Note: the PDK is modified. The flow below ran on IHP SG13G2 with a modified .lib file, in which the cells' delays, pin capacitances and power were randomly rescaled. The results are therefore not those of the original IHP SG13G2. The other PDK files (.lef, .gds, wire RC) are unchanged.

==> config.mk <==
export PLATFORM = ihp-sg13g2
export DESIGN_NAME = z88_sram_arbiter
export DESIGN_NICKNAME = d
export VERILOG_FILES = /design/src/rtl/z88_sram_arb_pkg.sv /design/src/rtl/z88_sram_arb_pick.sv /design/src/rtl/z88_sram_arbiter.sv
export SDC_FILE = /design/constraint.sdc
export NUM_CORES = 1
export LEC_CHECK = 0
export BUFFER_PORTS_ARGS = -buffer_cell sg13g2_buf_2
export CORE_AREA = 35 35 202 155
export CTS_CLUSTER_DIAMETER = 30
export DETAILED_ROUTE_END_ITERATION = 10
export DIE_AREA = 0 0 237 190
export GPL_ROUTABILITY_DRIVEN = 0
export LIB_FILES = /design/modified/sg13g2_stdcell_typ_1p20V_25C.lib
export PLACE_DENSITY = 0.49
export SYNTH_ARGS = -nofsm -noshare
export SYNTH_HDL_FRONTEND = slang
export SYNTH_SLANG_ARGS = --single-unit
==> constraint.sdc <==
create_clock -name clk -period 1.1 [get_ports clk]
set_clock_uncertainty 0.05 [all_clocks]
set_input_delay 0.11 -clock clk [delete_from_list [all_inputs] [get_ports clk]]
set_output_delay 0.11 -clock clk [all_outputs]
set_load 0.02 [all_outputs]
==> src/rtl/z88_sram_arb_pkg.sv <==
// Shared state encoding, port indices and defaults for the Z88 SRAM arbiter.
package z88_sram_arb_pkg;

   typedef enum logic [1:0] {
      ST_IDLE   = 2'd0,
      ST_SETUP  = 2'd1,
      ST_ACCESS = 2'd2,
      ST_END    = 2'd3
   } arb_state_e;

   localparam logic PORT_CPU = 1'b0;
   localparam logic PORT_AUX = 1'b1;

   localparam int WAIT_CYCLES_DEFAULT = 1;

   // Select the addressed byte lane out of a 16-bit SRAM word.
   function automatic logic [7:0] lane_byte(input logic [15:0] word, input logic hi);
      return hi ? word[15:8] : word[7:0];
   endfunction

endpackage

==> src/rtl/z88_sram_arb_pick.sv <==
// Combinational winner select between the two requesters.
// The round-robin pointer (last granted port) is owned by the parent.
module z88_sram_arb_pick
   import z88_sram_arb_pkg::*;
(
   input  logic req0_i,
   input  logic req1_i,
   input  logic last_i,
   output logic gnt_vld_o,
   output logic gnt_port_o
);

   always_comb begin
      gnt_vld_o  = req0_i | req1_i;
      gnt_port_o = PORT_CPU;
      if (req0_i && req1_i) begin
         gnt_port_o = ~last_i;
      end else if (req1_i) begin
         gnt_port_o = PORT_AUX;
      end
   end

endmodule

==> src/rtl/z88_sram_arbiter.sv <==
// Two-port byte-wide arbiter in front of a 16-bit asynchronous SRAM.
// Define Z88_SRAM_ARB_RR_EN for round-robin arbitration; default is fixed priority to port 0.
module z88_sram_arbiter
   import z88_sram_arb_pkg::*;
#(
   parameter int ADDR_W      = 19,
   parameter int WAIT_CYCLES = WAIT_CYCLES_DEFAULT
) (
   input  logic              clk,
   input  logic              reset,
   input  logic              req0,
   input  logic              req1,
   input  logic              we0,
   input  logic              we1,
   input  logic [ADDR_W-1:0] a0,
   input  logic [ADDR_W-1:0] a1,
   input  logic [7:0]        di0,
   input  logic [7:0]        di1,
   output logic              ack0,
   output logic              ack1,
   output logic [7:0]        do0,
   output logic [7:0]        do1,
   output logic [ADDR_W-2:0] sram_addr,
   input  logic [15:0]       sram_dq_i,
   output logic [15:0]       sram_dq_o,
   output logic              sram_dq_oe,
   output logic              sram_ce_n,
   output logic              sram_oe_n,
   output logic              sram_we_n,
   output logic              sram_ub_n,
   output logic              sram_lb_n
);

   localparam logic [3:0] WAIT_L = 4'(WAIT_CYCLES);

   arb_state_e        state_q, state_d;
   logic [3:0]        cnt_q, cnt_d;
   logic              port_q, port_d;
   logic              we_q, we_d;
   logic              lane_q, lane_d;
   logic [ADDR_W-2:0] addr_q, addr_d;
   logic [15:0]       dq_o_q, dq_o_d;
   logic              dq_oe_q, dq_oe_d;
   logic              ce_n_q, ce_n_d, oe_n_q, oe_n_d, we_n_q, we_n_d;
   logic              ub_n_q, ub_n_d, lb_n_q, lb_n_d;
   logic              ack0_q, ack0_d, ack1_q, ack1_d;
   logic [7:0]        do0_q, do0_d, do1_q, do1_d;

   logic              gnt_vld, gnt_port, rr_last;
   logic              sel_we;
   logic [ADDR_W-1:0] sel_a;
   logic [7:0]        sel_di;

`ifdef Z88_SRAM_ARB_RR_EN
   logic rr_last_q;
   // Pointer holds the last granted port; reset value makes port 0 win the first collision.
   always_ff @(posedge clk) begin
      if (reset) begin
         rr_last_q <= PORT_AUX;
      end else if (state_q == ST_IDLE && gnt_vld) begin
         rr_last_q <= gnt_port;
      end
   end
   assign rr_last = rr_last_q;
`else
   assign rr_last = PORT_AUX;
`endif

   z88_sram_arb_pick u_pick (
      .req0_i     (req0),
      .req1_i     (req1),
      .last_i     (rr_last),
      .gnt_vld_o  (gnt_vld),
      .gnt_port_o (gnt_port)
   );

   assign sel_we = (gnt_port == PORT_AUX) ? we1 : we0;
   assign sel_a  = (gnt_port == PORT_AUX) ? a1  : a0;
   assign sel_di = (gnt_port == PORT_AUX) ? di1 : di0;

   // Next values describe the outputs of the state being entered, so every pin is a flop.
   always_comb begin
      state_d = state_q;
      cnt_d   = cnt_q;
      port_d  = port_q;
      we_d    = we_q;
      lane_d  = lane_q;
      addr_d  = addr_q;
      dq_o_d  = dq_o_q;
      dq_oe_d = dq_oe_q;
      ce_n_d  = 1'b1;
      oe_n_d  = 1'b1;
      we_n_d  = 1'b1;
      ub_n_d  = 1'b1;
      lb_n_d  = 1'b1;
      ack0_d  = 1'b0;
      ack1_d  = 1'b0;
      do0_d   = do0_q;
      do1_d   = do1_q;

      case (state_q)
         ST_IDLE: begin
            dq_oe_d = 1'b0;
            if (gnt_vld) begin
               state_d = ST_SETUP;
               port_d  = gnt_port;
               we_d    = sel_we;
               lane_d  = sel_a[0];
               addr_d  = sel_a[ADDR_W-1:1];
               dq_o_d  = {sel_di, sel_di};
               dq_oe_d = sel_we;
               ce_n_d  = 1'b0;
               ub_n_d  = ~sel_a[0];
               lb_n_d  = sel_a[0];
            end
         end
         ST_SETUP: begin
            state_d = ST_ACCESS;
            cnt_d   = WAIT_L;
            ce_n_d  = 1'b0;
            oe_n_d  = we_q;
            we_n_d  = ~we_q;
            ub_n_d  = ~lane_q;
            lb_n_d  = lane_q;
         end
         ST_ACCESS: begin
            ub_n_d = ~lane_q;
            lb_n_d = lane_q;
            if (cnt_q <= 4'd1) begin
               state_d = ST_END;
               if (port_q == PORT_CPU) begin
                  ack0_d = 1'b1;
                  if (!we_q) do0_d = lane_byte(sram_dq_i, lane_q);
               end else begin
                  ack1_d = 1'b1;
                  if (!we_q) do1_d = lane_byte(sram_dq_i, lane_q);
               end
            end else begin
               cnt_d  = cnt_q - 4'd1;
               ce_n_d = 1'b0;
               oe_n_d = we_q;
               we_n_d = ~we_q;
            end
         end
         ST_END: begin
            state_d = ST_IDLE;
            dq_oe_d = 1'b0;
         end
         default: state_d = ST_IDLE;
      endcase
   end

   always_ff @(posedge clk) begin
      if (reset) begin
         state_q <= ST_IDLE;
         cnt_q   <= 4'd0;
         port_q  <= PORT_CPU;
         we_q    <= 1'b0;
         lane_q  <= 1'b0;
         addr_q  <= '0;
         dq_o_q  <= 16'h0000;
         dq_oe_q <= 1'b0;
         ce_n_q  <= 1'b1;
         oe_n_q  <= 1'b1;
         we_n_q  <= 1'b1;
         ub_n_q  <= 1'b1;
         lb_n_q  <= 1'b1;
         ack0_q  <= 1'b0;
         ack1_q  <= 1'b0;
         do0_q   <= 8'h00;
         do1_q   <= 8'h00;
      end else begin
         state_q <= state_d;
         cnt_q   <= cnt_d;
         port_q  <= port_d;
         we_q    <= we_d;
         lane_q  <= lane_d;
         addr_q  <= addr_d;
         dq_o_q  <= dq_o_d;
         dq_oe_q <= dq_oe_d;
         ce_n_q  <= ce_n_d;
         oe_n_q  <= oe_n_d;
         we_n_q  <= we_n_d;
         ub_n_q  <= ub_n_d;
         lb_n_q  <= lb_n_d;
         ack0_q  <= ack0_d;
         ack1_q  <= ack1_d;
         do0_q   <= do0_d;
         do1_q   <= do1_d;
      end
   end

   assign ack0       = ack0_q;
   assign ack1       = ack1_q;
   assign do0        = do0_q;
   assign do1        = do1_q;
   assign sram_addr  = addr_q;
   assign sram_dq_o  = dq_o_q;
   assign sram_dq_oe = dq_oe_q;
   assign sram_ce_n  = ce_n_q;
   assign sram_oe_n  = oe_n_q;
   assign sram_we_n  = we_n_q;
   assign sram_ub_n  = ub_n_q;
   assign sram_lb_n  = lb_n_q;

endmodule
==> ihp-sg13g2_excerpts/config.mk <==
# Excerpt of ihp-sg13g2/config.mk
# The design's config.mk overrides what is set with ?=.
export DONT_USE_CELLS += \
sg13g2_lgcp_1 \
sg13g2_sighold \
sg13g2_slgcp_1 \
sg13g2_dfrbp_2
export IO_PLACER_V ?= Metal2
export IO_PLACER_H ?= Metal3
export CORE_MARGIN ?= 17.5
export PLACE_DENSITY ?= 0.65
export MIN_ROUTING_LAYER    ?= Metal2
export MAX_ROUTING_LAYER    ?= Metal5
==> ihp-sg13g2_excerpts/tech.lef <==
# Excerpt of ihp-sg13g2/lef/sg13g2_tech.lef
LAYER Metal2
  TYPE ROUTING ;
  DIRECTION VERTICAL ;
  PITCH 0.48 ;
  WIDTH 0.20 ;
END Metal2
LAYER Metal3
  TYPE ROUTING ;
  DIRECTION HORIZONTAL ;
  PITCH 0.42 ;
  WIDTH 0.20 ;
END Metal3
LAYER Metal4
  TYPE ROUTING ;
  DIRECTION VERTICAL ;
  PITCH 0.48 ;
  WIDTH 0.20 ;
END Metal4
LAYER Metal5
  TYPE ROUTING ;
  DIRECTION HORIZONTAL ;
  PITCH 0.42 ;
  WIDTH 0.20 ;
END Metal5
# Excerpt of ihp-sg13g2/lef/sg13g2_stdcell.lef
SITE CoreSite
  CLASS CORE ;
  SIZE 0.48 BY 3.78 ;
END CoreSite
==> ihp-sg13g2_excerpts/setRC.tcl <==
# Excerpt of ihp-sg13g2/setRC.tcl
# kohm/um and pF/um, for estimates until the routed wires are extracted.
set_layer_rc -layer Metal2 -resistance 2.53519E-03 -capacitance 1.69121E-04
set_layer_rc -layer Metal3 -resistance 1.54329E-03 -capacitance 1.82832E-04
set_layer_rc -layer Metal4 -resistance 6.31424E-04 -capacitance 1.66454E-04
set_layer_rc -layer Metal5 -resistance 6.84051E-04 -capacitance 8.57431E-05
set_wire_rc -signal -resistance 2.07259E-03 -capacitance 1.73072E-04
set_wire_rc -clock -resistance 2.48603E-03 -capacitance 1.44812E-04
==> ihp-sg13g2_excerpts/modified/cells.lib <==
/* modified .lib: these are not the original PDK's values */
/* An excerpt, not the whole library; the values are the modified ones that the flow read. Cells:
   for some kinds of gate, the type with the most total area after synthesis of run 1. Some cells of
   the worst setup path after synthesis of run 1 are included. Some of that path's arcs have their
   delay table, with only the index points near the path's slews and loads. Where several tables fit
   an arc's edges, the slowest sets its delay; tables that set no delay on this path are left out.
   Further tables are examples, with their first few index points only. Other cells, attributes and
   tables are omitted. */
/* /design/modified/sg13g2_stdcell_typ_1p20V_25C.lib (modified) */
library (sg13g2_stdcell_typ_1p20V_25C) {
  delay_model : table_lookup;
  capacitive_load_unit (1,pf);
  leakage_power_unit : "1pW";
  time_unit : "1ns";
  voltage_unit : "1V";
  nom_voltage : 1.2;
  power_lut_template (POWER_7x7ds1) {
    variable_1 : input_transition_time;
    variable_2 : total_output_net_capacitance;
  }
  lu_table_template (TIMING_DELAY_7x7ds1) {
    variable_1 : input_net_transition;
    variable_2 : total_output_net_capacitance;
  }
  power_lut_template (passive_POWER_7x1ds1) {
    variable_1 : input_transition_time;
  }
  cell (sg13g2_a21oi_1) {
    area : 9.072;
    cell_leakage_power : 267.876;
    pin (Y) {
      direction : "output";
      function : "!((A1*A2)+B1)";
      max_capacitance : 0.3;
      timing () {
        related_pin : "A1";
        timing_sense : negative_unate;
        timing_type : combinational;
        cell_rise (TIMING_DELAY_7x7ds1) {
          index_1 ("0.0186, 0.0966, 0.174");
          index_2 ("0.001, 0.0234, 0.039");
          values ( \
            "0.0370591, 0.141175, 0.212301", \
            "0.0573918, 0.166818, 0.238279", \
            "0.0685219, 0.188377, 0.260747" \
          );
        }
      }
    }
    pin (A1) {
      direction : "input";
      capacitance : 0.00286322;
    }
    pin (A2) {
      direction : "input";
      capacitance : 0.00289702;
    }
    pin (B1) {
      direction : "input";
      capacitance : 0.00273438;
    }
  }
  cell (sg13g2_and2_1) {
    area : 9.072;
    cell_leakage_power : 305.494;
    pin (X) {
      direction : "output";
      function : "(A*B)";
      max_capacitance : 0.3;
      timing () {
        related_pin : "A";
        timing_sense : positive_unate;
        timing_type : combinational;
        cell_rise (TIMING_DELAY_7x7ds1) {
          index_1 ("0.0186, 0.0966, 0.174");
          index_2 ("0.001, 0.0234");
          values ( \
            "0.078231, 0.159397", \
            "0.116215, 0.198529", \
            "0.141141, 0.22443" \
          );
        }
      }
    }
    pin (A) {
      direction : "input";
      capacitance : 0.00216118;
    }
    pin (B) {
      direction : "input";
      capacitance : 0.0021557;
    }
  }
  cell (sg13g2_buf_1) {
    area : 7.2576;
    cell_leakage_power : 150.031;
    pin (X) {
      direction : "output";
      function : "A";
      max_capacitance : 0.3;
    }
    pin (A) {
      direction : "input";
      capacitance : 0.00235393;
    }
  }
  cell (sg13g2_buf_8) {
    area : 23.5872;
    pin (X) {
      direction : "output";
      function : "A";
      max_capacitance : 2.4;
      timing () {
        related_pin : "A";
        timing_sense : positive_unate;
        timing_type : combinational;
        cell_rise (TIMING_DELAY_7x7ds1) {
          index_1 ("0.0186, 0.0966");
          index_2 ("0.001, 0.1872, 0.312");
          values ( \
            "0.0815708, 0.187918, 0.251964", \
            "0.136771, 0.244835, 0.308663" \
          );
        }
      }
    }
    pin (A) {
      direction : "input";
      capacitance : 0.00890841;
    }
  }
  cell (sg13g2_dfrbpq_1) {
    area : 48.9888;
    cell_leakage_power : 1388.6;
    pin (Q) {
      direction : "output";
      function : "IQ";
      max_capacitance : 0.3;
      timing () {
        related_pin : "CLK";
        timing_sense : non_unate;
        timing_type : rising_edge;
        cell_rise (TIMING_DELAY_7x7ds1) {
          index_1 ("0.0186, 0.0966");
          index_2 ("0.001, 0.0234, 0.039");
          values ( \
            "0.139118, 0.197185, 0.235736", \
            "0.172556, 0.231135, 0.269789" \
          );
        }
      }
    }
    pin (CLK) {
      direction : "input";
      capacitance : 0.00324053;
      internal_power () {
        rise_power (passive_POWER_7x1ds1) {
          index_1 ("0.0186, 0.0966, 0.174");
          values ( \
            "0.00662808, 0.0063963, 0.00641214" \
          );
        }
      }
    }
    pin (D) {
      direction : "input";
      capacitance : 0.00166096;
    }
    pin (RESET_B) {
      direction : "input";
      capacitance : 0.00595139;
    }
    ff (IQ,IQN) {
      clear : "RESET_B'";
      clocked_on : "CLK";
      next_state : "D";
    }
  }
  cell (sg13g2_inv_1) {
    area : 5.4432;
    cell_leakage_power : 104.585;
    pin (Y) {
      direction : "output";
      function : "!(A)";
      max_capacitance : 0.3;
      timing () {
        related_pin : "A";
        timing_sense : negative_unate;
        timing_type : combinational;
        cell_rise (TIMING_DELAY_7x7ds1) {
          index_1 ("0.0186, 0.0966");
          index_2 ("0.001, 0.0234");
          values ( \
            "0.0213873, 0.0882928", \
            "0.0414267, 0.132474" \
          );
        }
      }
    }
    pin (A) {
      direction : "input";
      capacitance : 0.00312552;
    }
  }
  cell (sg13g2_mux2_1) {
    area : 18.144;
    cell_leakage_power : 507.458;
    pin (X) {
      direction : "output";
      function : "(!S*A0)+(S*A1)";
      max_capacitance : 0.3;
      timing () {
        related_pin : "S";
        timing_sense : negative_unate;
        timing_type : combinational;
        when : "(A0 * !A1)";
        cell_fall (TIMING_DELAY_7x7ds1) {
          index_1 ("0.0966, 0.174, 0.3294, 0.6408");
          index_2 ("0.001, 0.0234, 0.039");
          values ( \
            "0.180592, 0.249897, 0.287958", \
            "0.202929, 0.272111, 0.310329", \
            "0.234971, 0.304251, 0.342364", \
            "0.281838, 0.351143, 0.389356" \
          );
        }
      }
      internal_power () {
        related_pin : "S";
        rise_power (POWER_7x7ds1) {
          index_1 ("0.0186, 0.0966");
          index_2 ("0.001, 0.0234, 0.039");
          values ( \
            "0.00835063, 0.00870078, 0.00872608", \
            "0.0082666, 0.00859899, 0.00865272" \
          );
        }
      }
    }
    pin (A0) {
      direction : "input";
      capacitance : 0.00216883;
    }
    pin (A1) {
      direction : "input";
      capacitance : 0.00225;
    }
    pin (S) {
      direction : "input";
      capacitance : 0.00393924;
    }
  }
  cell (sg13g2_nand2_1) {
    area : 7.2576;
    cell_leakage_power : 112.931;
    pin (Y) {
      direction : "output";
      function : "!(A*B)";
      max_capacitance : 0.3;
    }
    pin (A) {
      direction : "input";
      capacitance : 0.00314566;
    }
    pin (B) {
      direction : "input";
      capacitance : 0.00324615;
    }
  }
  cell (sg13g2_nand2b_2) {
    area : 14.5152;
    pin (Y) {
      direction : "output";
      function : "!(!A_N*B)";
      max_capacitance : 0.6;
      timing () {
        related_pin : "B";
        timing_sense : negative_unate;
        timing_type : combinational;
        cell_fall (TIMING_DELAY_7x7ds1) {
          index_1 ("0.0186, 0.0966, 0.174");
          index_2 ("0.001, 0.0468, 0.078");
          values ( \
            "0.0283214, 0.132969, 0.201693", \
            "0.0500049, 0.175487, 0.244987", \
            "0.0620507, 0.212443, 0.286174" \
          );
        }
      }
    }
    pin (A_N) {
      direction : "input";
      capacitance : 0.00239765;
    }
    pin (B) {
      direction : "input";
      capacitance : 0.00612107;
    }
  }
  cell (sg13g2_nor2_1) {
    area : 7.2576;
    cell_leakage_power : 188.236;
    pin (Y) {
      direction : "output";
      function : "!(A+B)";
      max_capacitance : 0.3;
      internal_power () {
        related_pin : "B";
        rise_power (POWER_7x7ds1) {
          index_1 ("0.0186, 0.0966, 0.174");
          index_2 ("0.001, 0.0234");
          values ( \
            "0.00173909, 0.00206437", \
            "0.00167415, 0.00186717", \
            "0.00179412, 0.00184995" \
          );
        }
      }
    }
    pin (A) {
      direction : "input";
      capacitance : 0.00231092;
    }
    pin (B) {
      direction : "input";
      capacitance : 0.00221849;
    }
  }
  cell (sg13g2_nor3_2) {
    area : 16.3296;
    pin (Y) {
      direction : "output";
      function : "!(A+B+C)";
      max_capacitance : 0.6;
      timing () {
        related_pin : "C";
        timing_sense : negative_unate;
        timing_type : combinational;
        cell_rise (TIMING_DELAY_7x7ds1) {
          index_1 ("0.0186, 0.0966");
          index_2 ("0.001, 0.0468, 0.078");
          values ( \
            "0.0518536, 0.283949, 0.43765", \
            "0.0778707, 0.31678, 0.471284" \
          );
        }
      }
    }
    pin (A) {
      direction : "input";
      capacitance : 0.00437736;
    }
    pin (B) {
      direction : "input";
      capacitance : 0.00437137;
    }
    pin (C) {
      direction : "input";
      capacitance : 0.00423461;
    }
  }
  cell (sg13g2_o21ai_1) {
    area : 9.072;
    cell_leakage_power : 267.21;
    pin (Y) {
      direction : "output";
      function : "!((A1+A2)*B1)";
      max_capacitance : 0.3;
      timing () {
        related_pin : "A1";
        timing_sense : negative_unate;
        timing_type : combinational;
        cell_rise (TIMING_DELAY_7x7ds1) {
          index_1 ("0.0186, 0.0966");
          index_2 ("0.001, 0.0234, 0.039");
          values ( \
            "0.0608258, 0.203501, 0.301195", \
            "0.086767, 0.232989, 0.330942" \
          );
        }
      }
    }
    pin (A1) {
      direction : "input";
      capacitance : 0.00380985;
    }
    pin (A2) {
      direction : "input";
      capacitance : 0.00377488;
    }
    pin (B1) {
      direction : "input";
      capacitance : 0.00362688;
    }
  }
  cell (sg13g2_or3_1) {
    area : 12.7008;
    cell_leakage_power : 215.804;
    pin (X) {
      direction : "output";
      function : "(A+B+C)";
      max_capacitance : 0.3;
    }
    pin (A) {
      direction : "input";
      capacitance : 0.00285365;
    }
    pin (B) {
      direction : "input";
      capacitance : 0.00278039;
    }
    pin (C) {
      direction : "input";
      capacitance : 0.00264339;
    }
  }
  cell (sg13g2_or4_1) {
    area : 14.5152;
    pin (X) {
      direction : "output";
      function : "(A+B+C+D)";
      max_capacitance : 0.3;
      timing () {
        related_pin : "D";
        timing_sense : positive_unate;
        timing_type : combinational;
        cell_fall (TIMING_DELAY_7x7ds1) {
          index_1 ("0.0186, 0.0966");
          index_2 ("0.001, 0.0234");
          values ( \
            "0.111166, 0.179677", \
            "0.131595, 0.200385" \
          );
        }
      }
    }
    pin (A) {
      direction : "input";
      capacitance : 0.00284664;
    }
    pin (B) {
      direction : "input";
      capacitance : 0.00274687;
    }
    pin (C) {
      direction : "input";
      capacitance : 0.00271083;
    }
    pin (D) {
      direction : "input";
      capacitance : 0.00262052;
    }
  }
  cell (sg13g2_tiehi) {
    area : 7.2576;
    cell_leakage_power : 150.972;
    pin (L_HI) {
      direction : "output";
      function : "1";
    }
  }
}
The following results are with the modified .lib, not the original.
Yosys cells after proc, flatten, opt, wreduce, memory -nomap -nowiden
Index checks and enable logic that the tools add are counted.

Add/subtract/negate cells: 1. Multiply operators: 0. Div/mod/pow operators: 0. $lt $le $gt $ge: 1. Eq/ne operators: 6. Shifts and indexed selects: 0. Mux-type cells: 26. Bitwise logic cells: 7. Reductions and logical operators: 11.

Operators by type and width (count): 19-bit 2-to-1 mux (1); 8-bit 2-to-1 mux (2); 1-bit 2-to-1 mux (12); 1-bit case mux with 2 select lines (5); 2-bit case mux with 4 select lines (1); 4-bit case mux with 2 select lines (1); 4-bit AND reduction (2); 2-bit inequality test (second input constant) (3); 1-bit inverter (6); 2-bit AND reduction (3); 2-bit equality test (second input constant) (2); 4-bit by 1-bit less-or-equal comparator with 1-bit output (second input constant) (1); 2-bit 2-to-1 mux (2); 4-bit 2-to-1 mux (1); 2-bit nonzero test (2); 4-bit by 1-bit subtractor with 4-bit output (second input constant) (1); 1-bit case mux with 3 select lines (1); 3-bit OR reduction (1); 2-bit by 1-bit equality test with 1-bit output (second input constant) (1); 2-bit zero test (1); 2-bit OR reduction (1); 1-bit logical AND (1); 1-bit OR (1).

Register bits: 67. Latch bits: 0. Bits in writable memories: 0. Memory bits (read-only): 0. Logic and storage cells: 69. Memories: 0.

Logic depth before layout (Yosys ltp)
Gate-level depths: netlist of run 1.

Depth after elaboration: 6. Gate-level depth with buffers: 6. Depth with buffers taken out: 4.

By module
Synthesis of run 1 repeated with hierarchy kept, for this count alone.

Cells, all modules: 328. Area total of the unflattened synthesis: 5833.3 um^2.

Modules (own cells, without submodules): z88_sram_arbiter (times used 1, cells each 325, area an instance 5807.9 um^2); z88_sram_arb_pick (times used 1, cells each 3, area an instance 25.4 um^2).

Least setup slack after synthesis of run 1
No wires, ideal clock.

Path type: reg-to-reg. From: register state_q[1]. To: register do1_q[0] (netlist: do1[0]). Setup time: 0.109 ns. Data arrival time: 0.945 ns. Slack: -0.004 ns. Stages on the path, launching flop included: 6. Path through: dfrbpq_1 -> buf_8 -> nand2b_2 -> or4_1 -> nor3_2 -> mux2_1.

Longest elaborated chain between the ends: 2.

RTL lines: start: declaration (RTL line z88_sram_arbiter.sv:36) `arb_state_e state_q, state_d;`; start signal: assignment (RTL line z88_sram_arbiter.sv:173) `state_q <= state_d;`; 2-bit equality test (RTL line z88_sram_arbiter.sv:101) `case (state_q)`; 4-bit AND reduction (no line); end signal: assignment (RTL line z88_sram_arbiter.sv:189) `do1_q <= do1_d;`; end: declaration (RTL line z88_sram_arbiter.sv:47) `logic [7:0] do0_q, do0_d, do1_q, do1_d;`.

No other way between the ends. A chain may end at the register's enable or synchronous reset.

Worst setup path in the final report of run 1
From: register state_q[1]. To: register addr_q[13] (netlist: sram_addr[13]).

Longest elaborated chain between the ends: 2.

RTL lines: 2-bit zero test (RTL line z88_sram_arbiter.sv:101); 2-bit AND reduction (no line); end signal: assignment (RTL line z88_sram_arbiter.sv:178) `addr_q <= addr_d;`; end: declaration (RTL line z88_sram_arbiter.sv:41) `logic [ADDR_W-2:0] addr_q, addr_d;`.

No other way between the ends.

The excerpt's cells in the synthesized netlist of run 1
Cells by type: dfrbpq_1 (count 59, total area 2890.3 um^2); mux2_1 (count 43, total area 780.2 um^2); nor2_1 (count 58, total area 420.9 um^2); a21oi_1 (count 17, total area 154.2 um^2); nand2_1 (count 21, total area 152.4 um^2); buf_1 (count 20, total area 145.2 um^2); buf_8 (count 3, total area 70.8 um^2); o21ai_1 (count 5, total area 45.4 um^2); or3_1 (count 3, total area 38.1 um^2); inv_1 (count 5, total area 27.2 um^2); and2_1 (count 2, total area 18.1 um^2); nor3_2 (count 1, total area 16.3 um^2); nand2b_2 (count 1, total area 14.5 um^2); or4_1 (count 1, total area 14.5 um^2); tiehi (count 1, total area 7.3 um^2); other types (14) (count 78, total area 752.9 um^2); total (count 318, total area 5548.4 um^2).

Cell delays on the worst setup path before layout of run 1
No wires, ideal clock.

Path type: reg-to-reg. Launch clock arrival: 0.0000 ns.

Arcs: dfrbpq_1 (arc CLK -> Q, edges rise -> rise, slew at the input 0.0000 ns, output load 0.0134 pF, arc delay 0.1633 ns); buf_8 (arc A -> X, edges rise -> rise, slew at the input 0.0577 ns, output load 0.0296 pF, arc delay 0.1257 ns); nand2b_2 (arc B -> Y, edges rise -> fall, slew at the input 0.0436 ns, output load 0.0075 pF, arc delay 0.0510 ns); or4_1 (arc D -> X, edges fall -> fall, slew at the input 0.0408 ns, output load 0.0140 pF, arc delay 0.1569 ns); nor3_2 (arc C -> Y, edges fall -> rise, slew at the input 0.0611 ns, output load 0.0318 pF, arc delay 0.2246 ns); mux2_1 (arc S -> X, edges rise -> fall, slew at the input 0.2609 ns, output load 0.0017 pF, arc delay 0.2229 ns).

Data arrival time: 0.9445 ns. Required time: 0.9408 ns. Slack: -0.0037 ns.

The following results are with the modified .lib, not the original.
==> results of run 1 <==
sequential cells by signal, indices dropped and copies added (netlist names):
register / cells
sram_ce_n: 1
ack0: 1
sram_oe_n: 1
sram_dq_oe: 1
sram_lb_n: 1
sram_addr: 18
sram_ub_n: 1
sram_we_n: 1
ack1: 1
we_q: 1
port_q: 1
lane_q: 1
cnt_q: 4
state_q: 2
sram_dq_o: 8
do0: 8
do1: 8
stage by stage:
| stage | total power (uW) | std cells |
|---|---|---|
| final | 6240 | 631 |
| after floorplan | 2380 | 376 |
| after global placement | 2820 | 522 |
| after CTS | 6300 | 630 |
| after global routing | 6530 | 631 |
| after detailed placement | 2820 | 522 |
worst reg2reg max path, delay by kind of cell (launching register included):
family                 cells  stage delay (ns)
and+or+nand+nor            4             0.39
buffers and inverters      2             0.31
DFF                        1             0.19
report_power, final:
| group | internal (uW) | switching, uW |
|---|---|---|
| Clock | 2350 | 921 |
| Combinational | 557 | 492 |
| Sequential | 1850 | 63.0 |
| Total | 4760 | 1480 |
cell usage in the layout (no fill, tap or decap), types with 5 or more instances in the layout:
cell type / n
buf_16: 17
buf_2: 143
nor2_1: 58
a21oi_1: 17
mux2_1: 43
nor2b_1: 21
buf_1: 31
inv_1: 10
buf_8: 12
dfrbpq_1: 57
tiehi: 59
nor3_2: 7
dlygate4sd3_1: 75
nand2_1: 21
o21ai_1: 5
nor3_1: 24
layout make-up:
cell class / count / share of cell area
repair buffers: 251 / 0.311
flip-flops and latches: 59 / 0.302
multi-input cells: 225 / 0.250
clock buffers: 27 / 0.0858
tie cells: 59 / 0.0447
clock inverters: 5 / 0.00284
inverters: 5 / 0.00284
layer usage:
layer | global-route usage | share of wire
Metal2 | 0.138 | 0.59
Metal3 | 0.0719 | 0.39
Metal4 | 0.00181 | 0.023
Metal5 | 0 | 0.000058
timing repair:
item	4_1_cts	5_1_grt
resized for setup	2	8
setup buffers	1	1
hold endpoints to repair	49	0
setup endpoints to repair	9	23
pin swaps	0	1
hold buffers	75	0
worst max path at each step:
stage                                  from                          to  slack (ns)  depth (start not counted)
finish              state_q[1]$_SDFFE_PP0P_  sram_addr[13]$_SDFFE_PP0P_        0.05                          6
global route        state_q[0]$_SDFFE_PP0P_         do1[0]$_SDFFE_PP0P_      -0.003                          5
CTS                 state_q[0]$_SDFFE_PP0P_         do1[0]$_SDFFE_PP0P_        0.03                          5
detailed placement                     req1        sram_lb_n$_SDFF_PP1_       -0.14                          6
global placement                       req1        sram_lb_n$_SDFF_PP1_       -0.09                          6
floorplan           state_q[1]$_SDFFE_PP0P_         do1[0]$_SDFFE_PP0P_        0.02                          5
cells in the mapped netlist, drive strengths merged:
cell type and n:
a21o 2, a21oi 17, a221oi 2, a22oi 2, and2 2, buf 28, dfrbpq 59, inv 5
mux2 43, nand2 21, nand2b 5, nand3 4, nand3b 1, nand4 2, nor2 59, nor2b 22
nor3 31, nor4 2, o21ai 5, or2 1, or3 3, or4 1, tiehi 1
kinds of logic (layout without fill, tap and decap cells):
kind of cell | count (synthesis) | in the layout | share of synthesized area
flip-flops | 59 | 59 | 0.521
other | 1 | 59 | 0.00131
AO/OA/AOI/OAI | 28 | 28 | 0.0497
multiplexers | 43 | 43 | 0.141
buffers and inverters | 33 | 288 | 0.0540
AND/OR/NAND/NOR | 154 | 154 | 0.233
==> impl_metrics.toml, run 1 <==
[global_routing]
antenna_found_initial = 0
grt_usage = 0.0513
grt_max_degree = 17
overflow = 0
grt_pass1_wl_mm = 24.8
grt_pass1_vias = 3243

[place]
placed_area_mm2 = 0.00744
portBuffers = 133
pre_cts_slack_ns = -0.135
dp.final_hpwl_mm = 13.1

[worst_setup_path]
path_class = "reg2reg"
crit_required_ns = 1.39
timing.rr.start = "state_q[1]$_SDFFE_PP0P_"
slowest_stage = "dfrbpq_2"
crit_path_max_incr_delay_ns = 0.19
worst-path-buf-inv = 2
critical_path.top_delay_family = "simple AND/OR/NAND/NOR gates"
r2r_cells = 6
reg2reg_to = "sram_addr[13]$_SDFFE_PP0P_"
reg2reg_slack_ns = 0.05
start_kind = "flop"
cp_max_fo = 5
critPathArrivalTime_ns = 1.34
cp_cell_sequence = "nor2_2, nor2b_2, buf_2, buf_1, nor2_1, nor3_2"
crit_path_end_kind = "flop"

[yosys]
yosysSeqAreaShare = 0.521
post-synth-top-area-cell = "dfrbpq_1"
synth_area_leaders = "dfrbpq_1 52%, mux2_1 14%, nor2_1 7.6%, nor3_1 4.9%, nor2b_1 3.6%"
syn_avg_cell_area_um2 = 17.4
synth_top_area_frac = 0.521
yosysUniqueCellTypes = 29
syn-cell-area_mm2 = 0.00555
synth_warnings = 1
synth-seq-cells = 59
postSynthCellCount = 318

[timing]
rsz0062_at_grt = "yes"
setup_viol = 0
relSlewSlack = 0.895
timing.fmax_mhz = 955
hold_viol_final = 0
worstMarginPinSlew_ns = 0.262
holdWs_ns = 0.0266
setup_ws_ns = 0.0526
fin_crit_ns = 1.05
drv_fanout = 1
maxSlewViolCount = 0
fin_setup_tns_ns = 0
period_share = 0.952

[final_layout]
area_growth_pct = 72.6
nets = 694
final_cell_area_mm2 = 0.00958
multi_input_area_mm2 = 0.00240
drive_gt1_frac = 0.292
num-fill-cells = 1122
num_antenna_cells = 0
ff_latch_area_mm2 = 0.00289
utilization = 0.491

[floorplanning]
core_area_mm2 = 0.0195
start_util = 0.284
top_level_ports = 134
dieWidth_um = 237
die_h_um = 190
taps = 0
die_area_mm2 = 0.0450
placementRows = 31

[routing]
dr_wl_metal3_mm = 6.66
via_per_inst = 4.92
drt-total-wl_mm = 17.2
avgRoutedWirePerCell_um = 27.3
num_vias = 3102
drt_iter0_drc = 126
wl_metal2_mm = 10.2
postRouteAntennaNets = 0
drtPass1Iterations = 4
drc = 0
wl_metal4_um = 392

[clocking]
insertion_delay_ns = 0.46
htree_num_levels = 4
cts_tree = "built"
cts_made_buffers = 17
path_clk_slew_ns = 0.05
cts_buffer_depth = 2
cts_root_buffer = "buf_8"
clock_sinks = 59

[worst_hold_path]
min_to = "port_q$_SDFFE_PP0P_"
worstHoldPathCells = 3
hold_path.class = "in2reg"
min-delay-start = "reset"

[job]
maxCapViolCount = 0

[pwr]
vdd_drop_max_mv = 6.26
powerDensity_mw_per_mm2 = 651
p_leak_uw = 1.70

[run_status]
status = "complete, but fails checks"
violations = "fanout limit"
(Power assumes the default switching activity.)
==> run 2: changes to the inputs <==
--- a/config.mk
+++ b/config.mk
@@ -13,2 +13,3 @@
 export GPL_ROUTABILITY_DRIVEN = 0
+export HOLD_SLACK_MARGIN = 0.05
 export LIB_FILES = /design/modified/sg13g2_stdcell_typ_1p20V_25C.lib
==> constraint.sdc (replaced) <==
create_clock -name clk -period 1.1 [get_ports clk]
set_clock_uncertainty 0.05 [all_clocks]
set_input_delay 0 -clock clk [delete_from_list [all_inputs] [get_ports clk]]
set_output_delay 0 -clock clk [all_outputs]
set_load 0.02 [all_outputs]
The following results are with the modified .lib, not the original.
==> run 2 against run 1 <==
- the flow still finishes with violations (fanout limit)
- first-iteration DRC count up 40%
- register-to-register slack worse by 0.02 ns
- power down 0.10%
- die area unchanged
- worst setup slack worse by 0.017 ns
- non-clock buffer count up 2
- combinational power about the same
- count of clock-buffer cells in the layout unchanged
- global-route usage down 0.053 points
- fmax down 1.6%
- critical path type unchanged
- highest routed layer is now Metal4
==> impl_metrics.toml, run 2 (synthesis results as in run 1) <==
[floorplanning]
top_level_ports = 134
die_area_mm2 = 0.0450
taps = 0
dieWidth_um = 237
core_area_mm2 = 0.0195
placementRows = 31
die_h_um = 190
start_util = 0.284

[place]
pre_cts_slack_ns = -0.00795
portBuffers = 133
dp.cells = 524
dp.final_hpwl_mm = 13.2

[worst_setup_path]
startpoint = "state_q[0]$_SDFFE_PP0P_"
reg2reg_to = "do1[1]$_SDFFE_PP0P_"
crit_required_ns = 1.40
reg2reg_slack_ns = 0.04
r2r_cells = 5
timing.rr.start = "state_q[0]$_SDFFE_PP0P_"
crit_path_end = "do1[1]$_SDFFE_PP0P_"
cp_max_fo = 8
crit_path_end_kind = "flop"
path_class = "reg2reg"
critPathArrivalTime_ns = 1.37
start_kind = "flop"

[routing]
drt-total-wl_mm = 17.5
drt_iter0_drc = 176
postRouteAntennaNets = 0
drtPass1Iterations = 4
drc = 0
num_vias = 3091
avgRoutedWirePerCell_um = 27.7
via_per_inst = 4.88

[global_routing]
antenna_found_initial = 0
overflow = 0
grt_pass1_vias = 3165
grt_pass1_wl_mm = 24.3
grt_usage = 0.0508
grt_max_degree = 17

[clocking]
cts_buffer_depth = 2
cts_root_buffer = "buf_8"
htree_num_levels = 4
insertion_delay_ns = 0.46
cts_made_buffers = 17
cts_tree = "built"
path_clk_slew_ns = 0.05
clock_sinks = 59

[final_layout]
layout.cells.non_filler = 633
num_antenna_cells = 0
num-fill-cells = 1144
largest_reg_flops = 18
area_growth_pct = 71.5
final_cell_mix = "140 x buf_2, 76 x dlygate4sd3_1, 59 x tiehi"
final_common_cell = "buf_2"
drive_gt1_frac = 0.280
nets = 696

[timing]
maxSlewViolCount = 0
hold_viol_final = 0
timing.fmax_mhz = 940
worstMarginPinSlew_ns = 0.253
relSlewSlack = 0.899
setup_viol = 0
setup_ws_ns = 0.0358
fin_crit_ns = 1.06
period_share = 0.967
rsz0062_at_grt = "yes"
drv_fanout = 1
fin_setup_tns_ns = 0
holdWs_ns = 0.0847

[run_status]
status = "complete, but fails checks"
violations = "fanout limit"

[worst_hold_path]
hold_path.class = "in2reg"

[pwr]
p_leak_uw = 1.71
powerDensity_mw_per_mm2 = 655
vdd_drop_max_mv = 14.8

[job]
maxCapViolCount = 0
run 2: cell types whose count changed in the layout (fill, tap and decap cells not counted), sizes merged:
cell | previous run | this run
buf | 203 | 204
dlygate4sd3 | 75 | 76
run 2: worst min-delay path by stage:
stage | slack, ns | depth (start not counted) | startpoint | endpoint
after floorplan | 0.02 | 1 | req0 | port_q$_SDFFE_PP0P_
after global placement | 0.21 | 1 | port_q$_SDFFE_PP0P_ | ack0$_SDFF_PP0_
after detailed placement | 0.21 | 1 | port_q$_SDFFE_PP0P_ | ack0$_SDFF_PP0_
after CTS | 0.05 | 6 | req1 | sram_ce_n$_SDFF_PP1_
after global routing | 0.1 | 6 | req0 | sram_addr[5]$_SDFFE_PP0P_
final | 0.08 | 6 | req1 | sram_ce_n$_SDFF_PP1_
run 2: critical path, cell delays in order, from the launching register on:
cell      delay [ns]
dfrbpq_2        0.18
nand2b_2        0.11
or4_1           0.16
nor3_2          0.11
buf_8           0.17
mux2_1          0.18
run 2: stage by stage:
step,util,cell area [um^2],total power [uW]
after CTS,0.486,9480,6310
after global routing,0.488,9520,6510
after floorplan,-,5970,2380
after detailed placement,0.379,7390,2810
after global placement,0.379,7390,2810
final,0.488,9520,6230
run 2: per-layer routing:
metal	up-vias	global-route usage	share of wire	wire, um
Metal3	53	0.0712	0.38	6650
Metal1	1677	-	-	-
Metal5	-	0	0	0
Metal4	0	0	0.017	296
Metal2	1361	0.139	0.60	10600
run 2: area by class of cell:
type	instances	area, um^2	share of cell area
tie	59	428	0.0450
clock buffer	27	822	0.0864
clock inverter	5	27.2	0.00286
multi-input combinational	225	2380	0.250
sequential	59	2890	0.304
timing repair buffer	253	2940	0.309
inverter	5	27.2	0.00286
run 2: timing repair:
item	4_1_cts	5_1_grt
hold endpoints to repair	52	0
hold buffers	76	0
endpoints found under the setup margin	2	33
gates resized for setup	1	6
setup buffers	0	1
run 2: power by group:
part,total (uW),internal (uW),switching (uW)
Combinational,1040,545,493
Sequential,1920,1850,65.1
Clock,3270,2350,925
Total,6230,4750,1480
==> run 3: changes to the inputs <==
- CORE_AREA: 35 35 202 155 -> 35 35 169 132
- DIE_AREA: 0 0 237 190 -> 0 0 204 167
- PLACE_DENSITY: 0.49 -> 0.73
The following results are with the modified .lib, not the original.
==> run 3 against run 2 <==
- the flow finishes with violations (fanout limit, setup timing)
- critical path depth is 1 higher
- power shrank 20%
- die area shrank 24%
- utilization increased by 27 points
- sequential share of layout area grew 0.96 points
- final cell count shrank 0.32%
- first-iteration DRC count up 26%
- flip-flop and latch count stayed put
- fmax down 3.8%
- routed wire length fell by 0.60%
- worst setup slack worse by 0.042 ns
- count of clock-buffer cells in the layout did not move
- largest cell class unchanged
==> impl_metrics.toml, run 3 (synthesis results as in run 1) <==
[run_status]
status = "complete, but fails checks"
violations = "fanout limit, setup timing"

[final_layout]
num_antenna_cells = 0
nets = 694
layout.cells.non_filler = 631
area_growth_pct = 66.3
final_common_cell = "buf_2"
drive_gt1_frac = 0.290
largest_reg_flops = 18
final_cell_mix = "136 x buf_2, 77 x dlygate4sd3_1, 59 x tiehi"

[clocking]
cts_root_buffer = "buf_4"
clock_sinks = 59
cts_buffer_depth = 2
insertion_delay_ns = 0.52
htree_num_levels = 4
cts_made_buffers = 17
path_clk_slew_ns = 0.05
cts_tree = "built"

[timing]
timing.fmax_mhz = 904
setup_ws_ns = -0.00629
rsz0062_at_grt = "yes"
hold_viol_final = 0
period_share = 1.01
worstMarginPinSlew_ns = 0.283
relSlewSlack = 0.887
holdWs_ns = 0.138
maxSlewViolCount = 0
fin_crit_ns = 1.11
fin_setup_tns_ns = -0.00629
setup_viol = 1
drv_fanout = 1

[global_routing]
grt_pass1_wl_mm = 25.1
overflow = 0
grt_pass1_vias = 3281
antenna_found_initial = 0
grt_max_degree = 17
grt_usage = 0.0669

[place]
pre_cts_slack_ns = -0.0272
portBuffers = 133
dp.final_hpwl_mm = 12.7
dp.cells = 520

[floorplanning]
start_util = 0.457
placementRows = 24
core_area_mm2 = 0.0121
die_h_um = 167
die_area_mm2 = 0.0341
taps = 0
top_level_ports = 134
dieWidth_um = 204

[pwr]
power.switching_uw = 1300
p_leak_uw = 0.591
combinationalPowerShare = 0.219
sw_frac_of_total = 0.262
p_clk_frac = 0.395
p_int_uw = 3660
powerDensity_mw_per_mm2 = 538
vdd_drop_max_mv = 4.42
totalPowerFinal_uw = 4960
seq_power_share = 0.386

[job]
maxCapViolCount = 0

[routing]
drt_iter0_drc = 222
postRouteAntennaNets = 0
via_per_inst = 5.02
avgRoutedWirePerCell_um = 27.6
num_vias = 3170
drtPass1Iterations = 4
drt-total-wl_mm = 17.4
drc = 0

[worst_setup_path]
critPathArrivalTime_ns = 1.47
crit_path_end_kind = "flop"
path_class = "in2reg"
crit_required_ns = 1.47
start_kind = "primary input"
cp_max_fo = 1

[worst_hold_path]
hold_path.class = "in2reg"
run 3: cell types whose count changed in the layout (fill, tap and decap cells not counted), moves of 2 or more:
cell / previous run / this run
buf_1: 36 / 33
buf_8: 10 / 28
nor2_2: 1 / 5
buf_4: 2 / 4
buf_2: 140 / 136
buf_16: 16 / 0
nor2_1: 58 / 54
run 3: timing repair:
| item | 4_1_cts | 5_1_grt |
|---|---|---|
| setup buffers | 0 | 4 |
| setup endpoints to repair | 12 | 29 |
| hold endpoints to repair | 57 | 3 |
| hold buffers | 76 | 3 |
| resized for setup | 4 | 11 |
| pin swaps | 0 | 1 |
run 3: stage by stage:
| step | util | instance area (um^2) |
|---|---|---|
| 2_1_floorplan | - | 5970 |
| 3_3_place_gp | 0.608 | 7390 |
| 3_5_place_dp | 0.608 | 7390 |
| 4_1_cts | 0.753 | 9150 |
| 5_1_grt | 0.759 | 9220 |
| 6_report | 0.759 | 9220 |
run 3: worst max-delay path: stages:
cell and delay, ns:
dlygate4sd3_1 0.54, buf_2 0.13, mux2_1 0.13, dlygate4sd3_1 0.56, nor2_1 0.06, nor3_1 0.05
run 3: cell type report:
type,instances,area (um^2)
clock buffers,27,464
clock inverters,5,27.2
fillers,501,2920
inverters,5,29.0
multi-input cells,225,2400
flip-flops and latches,59,2890
tie cells,59,428
repair buffers,251,2980
run 3: per-layer routing:
layer,routed length (um),GRT usage
Metal5,0,0
Metal4,324,0
Metal3,6960,0.0972
Metal2,10200,0.179
run 3: worst paths after layout:
kind / slack [ns] / from / end / depth (start not counted)
setup / recovery: -0.006 / a0[6] / sram_addr[5]$_SDFFE_PP0P_ / 6
setup reg to reg: 0.02 / state_q[0]$_SDFFE_PP0P_ / do1[2]$_SDFFE_PP0P_ / 5
hold reg to reg: 0.21 / port_q$_SDFFE_PP0P_ / ack0$_SDFF_PP0_ / 1
hold / removal: 0.14 / req0 / sram_addr[10]$_SDFFE_PP0P_ / 7
run 3: power groups by stage:
stage	Combinational, uW	Sequential [uW]	Clock, uW
2_1_floorplan	378	2010	0
3_3_place_gp	845	1930	0
3_5_place_dp	857	1940	0
4_1_cts	1050	1910	2000
5_1_grt	1170	1930	2090
6_report	1090	1920	1960
